## config.mk

```make
export PLATFORM = ihp-sg13g2
export DESIGN_NAME = fifo_stream_reader
export DESIGN_NICKNAME = d
export VERILOG_FILES = /design/src/rtl/fifo_stream_reader.sv
export SDC_FILE = /design/constraint.sdc
export NUM_CORES = 1
export LEC_CHECK = 0
export ABC_CLOCK_PERIOD_IN_PS = 1200
export BUFFER_PORTS_ARGS = -buffer_cell sg13g2_buf_2
export CAP_MARGIN = 15
export CORE_AREA = 18 18 81 84
export DETAILED_ROUTE_END_ITERATION = 12
export DIE_AREA = 0 0 99 102
export RECOVER_POWER = 25
export SYNTH_ARGS = -nofsm -noshare
export SYNTH_HDL_FRONTEND = slang
export SYNTH_SLANG_ARGS = --single-unit
```

## constraint.sdc

```tcl
create_clock -name clock -period 1.2 [get_ports clock]
set_input_delay 0.06 -clock clock [delete_from_list [all_inputs] [get_ports clock]]
set_output_delay 0.06 -clock clock [all_outputs]
set_load 0.02 [all_outputs]
```

## src/rtl/fifo_stream_reader.sv

```systemverilog
// -----------------------------------------------------------------------------
// fifo_stream_reader
//
// Purpose:
//   Consumer-side adapter for a first-word-fall-through FIFO read port.
//   It pops words from the FIFO and presents them on a registered valid/ready
//   stream. A two-entry holding buffer (main + skid) sustains one word per
//   cycle. fifo_read_enable depends only on registered state, fifo_empty and
//   resetn. There is no combinational path from output_ready to the FIFO pop.
//
// Parameters:
//   WIDTH             data word width in bits (default 8)
//
// Ports:
//   clock             in   system clock, rising edge
//   resetn            in   asynchronous active-low reset
//   fifo_read_enable  out  pop strobe to the FIFO read port
//   fifo_read_data    in   FIFO head word, valid while fifo_empty=0
//   fifo_empty        in   FIFO empty flag
//   output_valid      out  stream word available
//   output_data       out  stream word
//   output_ready      in   consumer accepts word
//   occupancy         out  number of held words, 0..2
//                          (present only with FIFO_STREAM_READER_OCCUPANCY_EN)
//
// Optional build macro:
//   FIFO_STREAM_READER_OCCUPANCY_EN
//     Adds the occupancy port and simulation-only assertions. The assertions
//     check that no pop happens while the FIFO is empty, and that output_data
//     is held stable while the output is stalled. The datapath is the same
//     whether or not the macro is defined.
// -----------------------------------------------------------------------------
module fifo_stream_reader #(
  parameter int WIDTH = 8
) (
  input  logic             clock,
  input  logic             resetn,
  output logic             fifo_read_enable,
  input  logic [WIDTH-1:0] fifo_read_data,
  input  logic             fifo_empty,
  output logic             output_valid,
  output logic [WIDTH-1:0] output_data,
  input  logic             output_ready
`ifdef FIFO_STREAM_READER_OCCUPANCY_EN
  ,
  output logic [1:0]       occupancy
`endif
);

  // The encoding equals the number of held words, so occupancy is simply
  // the state register.
  typedef enum logic [1:0] {
    EMPTY = 2'd0,
    ONE   = 2'd1,
    TWO   = 2'd2
  } state_t;

  state_t           state_reg, state_next;
  logic [WIDTH-1:0] main_reg,  main_next;
  logic [WIDTH-1:0] skid_reg,  skid_next;
  logic             pop;
  logic             transfer;

  // ---------------------------------------------------------------------------
  // State register
  // ---------------------------------------------------------------------------
  always_ff @(posedge clock or negedge resetn) begin
    if (!resetn) begin
      state_reg <= EMPTY;
      main_reg  <= '0;
      skid_reg  <= '0;
    end else begin
      state_reg <= state_next;
      main_reg  <= main_next;
      skid_reg  <= skid_next;
    end
  end

  // ---------------------------------------------------------------------------
  // Next-state logic
  // ---------------------------------------------------------------------------
  always_comb begin
    state_next = state_reg;
    main_next  = main_reg;
    skid_next  = skid_reg;
    case (state_reg)
      EMPTY: begin
        if (pop) begin
          state_next = ONE;
          main_next  = fifo_read_data;
        end
      end
      ONE: begin
        if (pop && transfer) begin
          main_next = fifo_read_data;
        end else if (pop) begin
          // The consumer stalled while a new word arrived, so the new word
          // waits in the skid register behind the one in main.
          state_next = TWO;
          skid_next  = fifo_read_data;
        end else if (transfer) begin
          state_next = EMPTY;
        end
      end
      TWO: begin
        // No pop is possible here. The skid word moves forward once the
        // consumer takes the main word.
        if (transfer) begin
          state_next = ONE;
          main_next  = skid_reg;
        end
      end
      default: begin
        state_next = EMPTY;
      end
    endcase
  end

  // ---------------------------------------------------------------------------
  // Output logic
  // ---------------------------------------------------------------------------
  always_comb begin
    // resetn gates the pop so that no word leaves the FIFO during reset,
    // when the state register cannot capture it.
    fifo_read_enable = resetn && !fifo_empty && (state_reg != TWO);
    output_valid     = (state_reg != EMPTY);
    output_data      = main_reg;
    pop              = fifo_read_enable;
    transfer         = output_valid && output_ready;
  end

`ifdef FIFO_STREAM_READER_OCCUPANCY_EN
  assign occupancy = 2'(state_reg);

  a_no_pop_when_empty : assert property (
    @(posedge clock) disable iff (!resetn)
    fifo_empty |-> !fifo_read_enable
  );

  a_stall_stable : assert property (
    @(posedge clock) disable iff (!resetn)
    (output_valid && !output_ready) |=> (output_valid && $stable(output_data))
  );
`endif

endmodule

```

==> flow_summary.rst, run 1 <==
.. list-table::
   :header-rows: 1

   * - Metric
     - Value
   * - Cts repair resizes
     - 0
   * - Area of the core
     - 4010 µm²
   * - # nets final
     - 106
   * - Least setup slack across all paths after layout
     - 0.1202 ns
   * - Largest net degree at the start of global routing
     - 9
   * - Total of max-cap violations
     - 0
   * - # setup viols final
     - 0
   * - Number of global-route vias before repair
     - 608
   * - Post-route clock period utilization
     - 89.98%
   * - Most common library cell in the layout ignoring fill and taps
     - buf_2
   * - Setup total negative slack
     - 0 ns
   * - Share of power burned in combinational logic
     - 19.1%
   * - Areal power density over the cells
     - 910.8 nW/µm²
   * - Warning count from the yosys run
     - 1
   * - Pre-Repair DR Iteration Count
     - 3
   * - Peak Freq
     - 926.1 MHz
   * - Power spent charging and discharging nets
     - 0.3166 mW
   * - Synth Register Bits
     - 18
   * - Synthesized Nets
     - 73
   * - Number of core rows
     - 17
   * - Share of total power in the clock network
     - 12.6%
   * - Number of port buffers
     - 21
   * - Minimum setup slack after placement
     - 0.01224 ns
   * - Synth-to-layout area growth
     - 20.66%
   * - Critical-path maximum fanout
     - 5
   * - Number of design-rule violations left by the first detailed-router iteration
     - 19
   * - Worst-case clock skew
     - 0.004437 ns
   * - Inserted Clock Buffers
     - 5
   * - Flip-flop and latch area
     - 881.8 µm²
   * - Largest voltage drop on the vdd net
     - 3.996 mV
   * - Number of tapcells
     - 0
   * - Hold Fails Final Rpt
     - 0
   * - Die width
     - 99 µm
   * - Wirelength per Cell
     - 25.03 µm
   * - Pins Over Slew Limit
     - 0
   * - Slew @ Worst Pin
     - 0.2147 ns
   * - Min Clock Period, post-route
     - 1.080 ns
   * - Clock root cell
     - buf_2
   * - Post-route DRC violation count
     - 0
   * - Worst-case clock buffer depth
     - 2
   * - Die Footprint
     - 10,100 µm²
   * - Share of post-route cells with drive strength above 1
     - 32.98%
   * - Routed via count
     - 524
   * - Diode count
     - 0
   * - Startpoint Class
     - input port
   * - Total overflow reported by the global router
     - 0
   * - Num ports
     - 22
   * - Endpoint kind of the worst setup timing path
     - flop
   * - Wire length of the first global-routing pass
     - 3758 µm
   * - All-Layer GR Usage
     - 3.598%
   * - Antenna violations before repair
     - 0
   * - Signal arrival time at the worst endpoint
     - 1.14 ns
   * - Power share of the sequential group
     - 68.3%
   * - CTS tree
     - built
   * - Starting Density
     - 37.24%
   * - Routed vias/inst
     - 5.574
   * - Yosys cell types
     - 15
   * - Final antenna-violating net count
     - 0
   * - Final HPWL from detailed placement
     - 1907 µm
   * - Sequential cell area fraction in the yosys report
     - 59.05%
   * - Unrepaired setup endpoints after global routing
     - false
   * - Start-to-end type of the worst setup path
     - input port to flop
   * - Area of combinational cells with multiple inputs
     - 582.4 µm²
   * - Leakage
     - 147.4 nW
   * - Post-synthesis instance total
     - 61
   * - Clock sinks
     - 18
   * - Internal cell power
     - 1.324 mW
   * - Endpoint required time on the critical path
     - 1.27 ns
   * - Kind of path behind the tightest hold check
     - input port to flop
   * - Number of max-fanout violations in the final report
     - 0
   * - GP Congestion
     - 0.4864
   * - Mapped Avg Cell Area
     - 24.48 µm²
   * - Vertical die dimension
     - 102 µm
   * - Reg clk slew, reported paths
     - 0.05 ns
   * - Run status
     - completed
   * - H-Tree Depth
     - 2
   * - Commonest cells after routing, fill and taps aside
     - 27 x buf_2, 24 x mux2_1, 18 x dfrbpq_1
   * - Sw Share
     - 19.29%
   * - # fillers
     - 244
   * - Slew Limit Headroom
     - 91.44%
   * - Clock network latency to the later pin of the worst-skew pair
     - 0.18 ns
   * - Synthesized area
     - 1493 µm²
   * - Routed wire length
     - 2353 µm
-- worst paths after layout --
check                                   from        endpoint  slack, ns  depth (start not counted)
max                             output_ready     skid_reg[1]       0.12                          6
min                        fifo_read_data[2]     skid_reg[2]       0.07                          2
max in group asynchronous             resetn  output_data[3]       0.49                          4
min in group asynchronous             resetn     skid_reg[0]       0.22                          2
min reg2reg                   output_data[3]  output_data[3]       0.32                          1
max reg2reg                     state_reg[1]  output_data[6]       0.19                          5
-- critical path, stage by stage --
cell and delay [ns]:
dlygate4sd3_1 0.36, buf_2 0.09, nand2b_1 0.12, nor3_2 0.17, buf_2 0.17, mux2_1 0.17
-- cells in the mapped netlist --
cell type	number	area, µm²
nor3_2	1	16.33
nor2b_2	1	12.70
nor2b_1	1	9.072
inv_1	1	5.443
buf_1	1	7.258
buf_2	1	9.072
nand3b_1	1	12.70
o21ai_1	2	18.14
mux2_1	24	435.5
a22oi_1	1	10.85
nand2b_1	3	27.22
inv_2	1	7.258
dfrbpq_1	18	881.8
a21oi_1	2	18.14
nor2_1	3	21.77
-- cell families after synthesis --
family / synth area share, %
buffers and inverters: 1.944
DFF: 59.05
AOI/OAI and AO/OA: 3.157
and+or+nand+nor: 6.683
muxes: 29.16
-- cell type report --
| cell class | count | share of cell area (%) |
|---|---|---|
| inverters | 2 | 0.7049 |
| repair buffers | 28 | 14.90 |
| clock inverters | 2 | 0.6042 |
| flip-flops and latches | 18 | 48.94 |
| multi-input cells | 39 | 32.33 |
| clock buffers | 5 | 2.518 |
-- power groups by stage --
| stage | sequential [mW] | combinational [mW] | clock (mW) |
|---|---|---|---|
| after floorplan | 1.16 | 0.156 | 0 |
| after global routing | 1.14 | 0.340 | 0.246 |
| final | 1.12 | 0.314 | 0.207 |
| after global placement | 1.13 | 0.308 | 0 |
| after CTS | 1.12 | 0.311 | 0.214 |
| after detailed placement | 1.13 | 0.311 | 0 |
-- metrics by stage --
step / power, mW / cell area, µm² / hold slack (ns) / cells / util, %
finish: 1.641 / 1802 / 0.07200 / 94 / 44.93
global route: 1.724 / 1802 / 0.05006 / 94 / 44.93
CTS: 1.650 / 1764 / 0.01382 / 92 / 43.98
detailed placement: 1.445 / 1707 / 0.2066 / 85 / 42.58
global placement: 1.436 / 1707 / 0.2045 / 85 / 42.58
floorplan: 1.315 / 1493 / 0.1127 / 61 / -
-- repair_timing --
action | 4_1_cts | 5_1_grt
endpoints found under the setup margin | 0 | 8
endpoints found under the hold margin | 0 | 1
setup buffers | 0 | 1
hold buffers | 0 | 1
-- per-layer routing --
layer | global-route usage [%] | vias to the layer above | routed length (µm)
Metal1 | - | 294 | -
Metal2 | 8.322 | 228 | 1257
Metal3 | 6.243 | 2 | 1091
Metal4 | 0 | 0 | 4
Metal5 | 0 | - | 0
No activity file was read; power rests on OpenSTA's default activity.
==> inputs of run 2 (changes only) <==
--- a/config.mk
+++ b/config.mk
@@ -12,6 +12,7 @@
 export DETAILED_ROUTE_END_ITERATION = 12
 export DIE_AREA = 0 0 99 102
 export RECOVER_POWER = 25
+export REMOVE_ABC_BUFFERS = 1
 export SYNTH_ARGS = -nofsm -noshare
 export SYNTH_HDL_FRONTEND = slang
 export SYNTH_SLANG_ARGS = --single-unit
==> flow_summary.rst, run 2 (synthesized netlist as in run 1, its figures left out) <==
.. list-table::
   :header-rows: 1

   * - Metric
     - Value
   * - Run status
     - completed
   * - Clock root cell
     - buf_2
   * - Number of core rows
     - 17 (unchanged)
   * - Metal4 routed WL
     - 4 µm (unchanged)
   * - Areal power density over the cells
     - 910.6 nW/µm² (about the same)
   * - Endpoint, Worst Hold
     - skid_reg[4]
   * - Peak-usage layer in the global routing report
     - Metal2
   * - Synth-to-layout area growth
     - 21.02%
   * - Routed vias/inst
     - 5.632 (+1.0%)
   * - Number of tapcells
     - 0 (unchanged)
   * - # nets final
     - 107 (+0.94%)
   * - Total overflow reported by the global router
     - 0 (unchanged)
   * - Routed via count
     - 535 (+2.1%)
   * - Slew @ Worst Pin
     - 0.1975 ns (-0.01721 ns)
   * - Die Footprint
     - 10,100 µm² (unchanged)
   * - Num ports
     - 22 (unchanged)
   * - Sum of routed wire segments on Metal2
     - 1263 µm (+0.48%)
   * - CTS tree
     - built
   * - H-Tree Depth
     - 2 (unchanged)
   * - Endpoint required time on the critical path
     - 1.27 ns (about the same)
   * - Startpoint Class
     - flop
   * - Routed wire length
     - 2358 µm (+0.21%)
   * - Final hold slack
     - 0.06356 ns (-0.008443 ns)
   * - Inserted Clock Buffers
     - 5 (unchanged)
   * - Wirelength per Cell
     - 24.82 µm (-0.84%)
   * - Total of max-cap violations
     - 0 (unchanged)
   * - Kind of path behind the tightest hold check
     - input port to flop
   * - Final antenna-violating net count
     - 0 (unchanged)
   * - Final standard cell count with taps included and fillers excluded
     - 95 (+1.1%)
   * - GR Util Metal4
     - 0% (unchanged)
   * - Post-route clock period utilization
     - 84.34% (-5.6 points)
   * - Worst-case clock skew
     - 0.004117 ns (-0.0003196 ns)
   * - Slew Limit Headroom
     - 92.12% (+0.69 points)
   * - Signal arrival time at the worst endpoint
     - 1.09 ns (-0.05 ns)
   * - GR Layer Usage Metal3
     - 6.057% (-0.19 points)
   * - Total cell area at the placement stage
     - 1713 µm² (+0.32%)
   * - Number of placed instances, taps included
     - 86 (+1.2%)
   * - Starting Density
     - 37.24% (unchanged)
   * - Antenna violations before repair
     - 0 (unchanged)
   * - Leakage
     - 147.8 nW (+0.29%)
   * - All-Layer GR Usage
     - 3.619% (+0.021 points)
   * - Unrepaired setup endpoints after global routing
     - false
   * - # setup viols final
     - 0 (unchanged)
   * - Wire length of the first global-routing pass
     - 3758 µm (unchanged)
   * - Min Clock Period, post-route
     - 1.012 ns (-0.06773 ns)
   * - Clock network latency to the later pin of the worst-skew pair
     - 0.19 ns (about the same)
   * - Worst-case clock buffer depth
     - 2 (unchanged)
   * - Share of post-route cells with drive strength above 1
     - 31.58% (-1.4 points)
   * - Launch point of the worst reg-to-reg path
     - state_reg[1]
   * - Start-to-end type of the worst setup path
     - flop to flop
   * - Critical register-to-register path endpoint
     - output_data[3]
   * - Launch instance of the worst min-delay path
     - fifo_read_data[4]
   * - Vertical die dimension
     - 102 µm (unchanged)
   * - Number of global-route vias before repair
     - 613 (+0.82%)
   * - Critical-path maximum fanout
     - 8 (+3)
   * - Pre-Repair DR Iteration Count
     - 4 (+1)
   * - Number of max-fanout violations in the final report
     - 0 (unchanged)
   * - Minimum setup slack among reg-to-reg paths
     - 0.19 ns (about the same)
   * - Area of the core
     - 4010 µm² (unchanged)
   * - Endpoint kind of the worst setup timing path
     - flop
   * - Diode count
     - 0 (unchanged)
   * - Reg clk slew, reported paths
     - 0.06 ns (about the same)
   * - Post-route DRC violation count
     - 0 (unchanged)
   * - Commonest cells after routing, fill and taps aside
     - 26 x buf_2, 24 x mux2_1, 18 x dfrbpq_1
   * - Total non-filler cell area in the finished layout
     - 1807 µm² (+0.30%)
   * - Most common library cell in the layout ignoring fill and taps
     - buf_2
   * - Number of design-rule violations left by the first detailed-router iteration
     - 25 (+6)
   * - Hold path cells
     - 2 (unchanged)
   * - Die width
     - 99 µm (unchanged)
   * - Clock sinks
     - 18 (unchanged)
   * - Global routing usage on Metal2
     - 8.651% (+0.33 points)
   * - Pins Over Slew Limit
     - 0 (unchanged)
   * - R2R cell count
     - 5 (unchanged)
   * - Cts repair resizes
     - 0 (unchanged)
   * - GP Congestion
     - 0.4684 (-3.7%)
   * - Number of port buffers
     - 21 (unchanged)
   * - Largest voltage drop on the vdd net
     - 4.028 mV (+0.80%)
   * - Hold Fails Final Rpt
     - 0 (unchanged)
   * - Peak Freq
     - 988.1 MHz (+6.7%)
   * - Final HPWL from detailed placement
     - 1833 µm (-3.9%)
   * - Setup total negative slack
     - 0 ns (unchanged)
   * - Metal3 Wirelength
     - 1090 µm (about the same)
   * - # fillers
     - 240 (-1.6%)
   * - Largest net degree at the start of global routing
     - 9 (unchanged)
==> run 2: cell types whose count changed in the layout (fill, tap and decap cells not counted), sizes merged <==
cell / delta
buf: +1
==> run 2: how the worst max path moves through the flow <==
stage	from	end	slack, ns	cells after the start
floorplan	state_reg[1]	output_data[0]	0.20	3
global placement	resetn	output_data[0]	0.04	5
global route	state_reg[1]	output_data[0]	0.09	4
CTS	state_reg[1]	output_data[3]	0.02	3
detailed placement	resetn	output_data[3]	0.02	5
finish	state_reg[1]	output_data[3]	0.19	5
==> run 2: timing repair <==
item / CTS / global route
setup buffers: 0 / 1
endpoints found under the setup margin: 0 / 8
hold buffers: 0 / 1
hold endpoints to repair: 0 / 1
==> run 2: cell type report <==
cell class                      count  area (µm²)  share of cell area [%]
Sequential cell                    18       881.8                   48.80
Timing Repair Buffer               29       274.0                   15.16
Clock inverter                      2       10.89                  0.6024
Inverter                            2       12.70                  0.7028
Multi-Input combinational cell     39       582.4                   32.23
Clock buffer                        5       45.36                   2.510
==> run 2: worst max-delay path, cell delays in order, from the launching register on <==
cell and delay [ns]:
dfrbpq_1 0.26, nor2b_1 0.16, a22oi_1 0.11, o21ai_1 0.09, buf_8 0.13, mux2_1 0.16
==> run 2: per-stage QoR <==
step	power [mW]	worst slack [ns]	utilization, %
final	1.646	0.1879	45.07
after global routing	1.723	0.09479	45.07
after CTS	1.652	0.01780	44.12
after detailed placement	1.440	0.02268	42.71
after global placement	1.433	0.04027	42.71
after floorplan	1.313	0.2049	-
==> run 2: metal layers <==
layer   up-vias  part of all wire (%)
Metal5        -                     0
Metal4        0                  0.17
Metal3        2                    46
Metal2      236                    54
Metal1      297                     -
==> run 2: power breakdown <==
group          internal, mW  switching [mW]  total [mW]
Combinational         0.183           0.132       0.315
Sequential             1.05          0.0593        1.11
Clock                0.0877           0.129       0.217
Total                  1.33           0.320        1.65
==> inputs of run 3 (changes only) <==
--- a/config.mk
+++ b/config.mk
@@ -5,7 +5,7 @@
 export SDC_FILE = /design/constraint.sdc
 export NUM_CORES = 1
 export LEC_CHECK = 0
-export ABC_CLOCK_PERIOD_IN_PS = 1200
+export ABC_CLOCK_PERIOD_IN_PS = 900
 export BUFFER_PORTS_ARGS = -buffer_cell sg13g2_buf_2
 export CAP_MARGIN = 15
 export CORE_AREA = 18 18 81 84
==> constraint.sdc (replaced) <==
create_clock -name clock -period 0.9 [get_ports clock]
set_input_delay 0.045 -clock clock [delete_from_list [all_inputs] [get_ports clock]]
set_output_delay 0.045 -clock clock [all_outputs]
set_load 0.02 [all_outputs]
==> flow_summary.rst, run 3 (synthesized netlist as in run 1, its figures left out) <==
.. list-table::
   :header-rows: 1

   * - Metric
     - Value
   * - Run status
     - completed
   * - Final antenna-violating net count
     - 0 (unchanged)
   * - Areal power density over the cells
     - 1192 nW/µm² (+31%)
   * - Startpoint Class
     - flop
   * - Inserted Clock Buffers
     - 5 (unchanged)
   * - Hold path cells
     - 2 (unchanged)
   * - Peak Freq
     - 1115 MHz (+13%)
   * - Share of post-route cells with drive strength above 1
     - 38.38% (+6.8 points)
   * - Metal3 Wirelength
     - 1175 µm (+7.8%)
   * - Slew @ Worst Pin
     - 0.2206 ns (+0.02307 ns)
   * - Minimum setup slack among reg-to-reg paths
     - 0.003 ns (-0.18 ns)
   * - Synth-to-layout area growth
     - 24.42%
   * - Total non-filler cell area in the finished layout
     - 1858 µm² (+2.8%)
   * - Wirelength per Cell
     - 25.81 µm (+4.0%)
   * - Routed wire length
     - 2555 µm (+8.4%)
   * - # fillers
     - 239 (-0.42%)
   * - Worst-case clock skew
     - 0.003235 ns (-0.0008824 ns)
   * - Vertical die dimension
     - 102 µm (unchanged)
   * - Diode count
     - 0 (unchanged)
   * - Endpoint required time on the critical path
     - 0.98 ns (-0.29 ns)
   * - Starting Density
     - 37.24% (unchanged)
   * - Pins Over Slew Limit
     - 0 (unchanged)
   * - Area of the core
     - 4010 µm² (unchanged)
   * - Critical-path maximum fanout
     - 8 (unchanged)
   * - Number of design-rule violations left by the first detailed-router iteration
     - 26 (+4.0%)
   * - Minimum setup slack after placement
     - -0.003531 ns (-0.02621 ns)
   * - Number of buffers inserted by post-CTS setup repair
     - 0 (unchanged)
   * - Top sig layer
     - Metal4
   * - Sum of routed wire segments on Metal2
     - 1344 µm (+6.4%)
   * - Clock root cell
     - buf_2
   * - Number of core rows
     - 17 (unchanged)
   * - Signal arrival time at the worst endpoint
     - 0.97 ns (-0.12 ns)
   * - Max incr delay on CP
     - 0.20 ns (-0.06 ns)
   * - Largest voltage drop on the vdd net
     - 3.278 mV (-19%)
   * - All-Layer GR Usage
     - 3.922% (+0.30 points)
   * - Critical register-to-register path endpoint
     - output_data[0]
   * - Cell breakdown of the critical path
     - buf_2 -> nand2b_1 -> o21ai_1 -> buf_8 -> mux2_1
   * - Number of placed instances, taps included
     - 91 (+5.8%)
   * - Commonest cells after routing, fill and taps aside
     - 30 x buf_2, 24 x mux2_1, 16 x dfrbpq_1
   * - Post-route clock period utilization
     - 99.61% (+15 points)
   * - Metal4 routed WL
     - 34 µm (+750%)
   * - Largest net degree at the start of global routing
     - 9 (unchanged)
   * - Unrepaired setup endpoints after global routing
     - true
   * - Routed vias/inst
     - 5.636 (about the same)
   * - Total overflow reported by the global router
     - 0 (unchanged)
   * - Total cell area at the placement stage
     - 1769 µm² (+3.3%)
   * - Launch point of the worst reg-to-reg path
     - state_reg[1]
   * - Num ports
     - 22 (unchanged)
   * - GP Congestion
     - 0.4766 (+1.8%)
   * - Start-to-end type of the worst setup path
     - flop to flop
   * - Leakage
     - 145.9 nW (-1.3%)
   * - Kind of path behind the tightest hold check
     - input port to flop
   * - Min Clock Period, post-route
     - 0.8965 ns (-0.1155 ns)
   * - Reg clk slew, reported paths
     - 0.06 ns (about the same)
   * - Clock sinks
     - 18 (unchanged)
   * - H-Tree Depth
     - 2 (unchanged)
   * - Pre-Repair DR Iteration Count
     - 4 (unchanged)
   * - CTS tree
     - built
   * - Least setup slack across all paths after layout
     - 0.003478 ns (-0.1845 ns)
   * - Slew Limit Headroom
     - 91.20% (-0.92 points)
   * - Number of max-fanout violations in the final report
     - 0 (unchanged)
   * - Standard cell with the maximum stage delay on the critical path
     - dfrbpq_2
   * - Wire length of the first global-routing pass
     - 4024 µm (+7.1%)
   * - Number of global-route vias before repair
     - 623 (+1.6%)
   * - Final HPWL from detailed placement
     - 1954 µm (+6.6%)
   * - # nets final
     - 111 (+3.7%)
   * - Endpoint, Worst Hold
     - skid_reg[6]
   * - Most common library cell in the layout ignoring fill and taps
     - buf_2
   * - Clock network latency to the later pin of the worst-skew pair
     - 0.19 ns (about the same)
   * - Launch instance of the worst min-delay path
     - fifo_read_data[6]
   * - Die Footprint
     - 10,100 µm² (unchanged)
   * - R2R cell count
     - 5 (unchanged)
   * - Post-route DRC violation count
     - 0 (unchanged)
   * - Routed via count
     - 558 (+4.3%)
   * - Endpoint kind of the worst setup timing path
     - flop
   * - Die width
     - 99 µm (unchanged)
   * - Number of port buffers
     - 21 (unchanged)
   * - # setup viols final
     - 0 (unchanged)
   * - Total of max-cap violations
     - 0 (unchanged)
   * - Final standard cell count with taps included and fillers excluded
     - 99 (+4.2%)
   * - Antenna violations before repair
     - 0 (unchanged)
   * - Worst-case clock buffer depth
     - 2 (unchanged)
   * - Hold Fails Final Rpt
     - 0 (unchanged)
   * - Number of tapcells
     - 0 (unchanged)
[run 3: changes by cell type in the layout (fill, tap and decap cells not counted), sizes merged]
cell,change
buf,+4
[run 3: worst max path at each step]
| stage | start | endpoint | cells past startpoint |
|---|---|---|---|
| final | state_reg[1] | output_data[0] | 5 |
| after floorplan | state_reg[1] | output_data[0] | 3 |
| after global placement | state_reg[1] | output_data[7] | 5 |
| after detailed placement | state_reg[1] | output_data[1] | 5 |
| after CTS | state_reg[0] | output_data[1] | 5 |
| after global routing | state_reg[1] | output_data[5] | 5 |
[run 3: through the flow]
step	total power, mW	util [%]	setup TNS, ns	hold slack, ns
3_5_place_dp	1.940	44.12	-0.01976	0.2035
4_1_cts	2.237	46.06	0	0.04200
2_1_floorplan	1.751	-	-0.7608	0.09772
3_3_place_gp	1.930	44.12	0	0.1902
6_report	2.215	46.33	0	0.04871
5_1_grt	2.324	46.33	-0.3119	0.01458
[run 3: final cells by class]
type,instances,area (µm²),share of cell area [%]
Clock buffer,5,45.36,2.441
Sequential cell,18,885.4,47.66
Clock inverter,2,10.89,0.5859
Inverter,2,12.70,0.6836
Multi-Input combinational cell,39,586.1,31.54
Timing Repair Buffer,33,317.5,17.09
[run 3: power by group]
group          internal, mW  total [mW]  switching, mW
combinational         0.252       0.432          0.180
clock                 0.117       0.293          0.176
sequential             1.41        1.49         0.0818
[run 3: critical path: cells and delay by family, from the launching register on]
kind            cells  cell delay, ns
compound gates      1            0.14
buf+inv             2            0.21
flops               1            0.20
mux                 1            0.15
simple gates        1            0.08
[run 3: layer usage]
layer   vias up  track usage, %
Metal1      306               -
Metal2      244           9.591
Metal3        8           6.392
Metal4        0               0
Metal5        -               0
[run 3: timing repair]
action	in CTS	in global routing
endpoints found under the hold margin	1	0
pin swaps	1	1
hold buffers	1	0
cloned	0	0
gates resized for setup	2	4
setup endpoints to repair	8	16
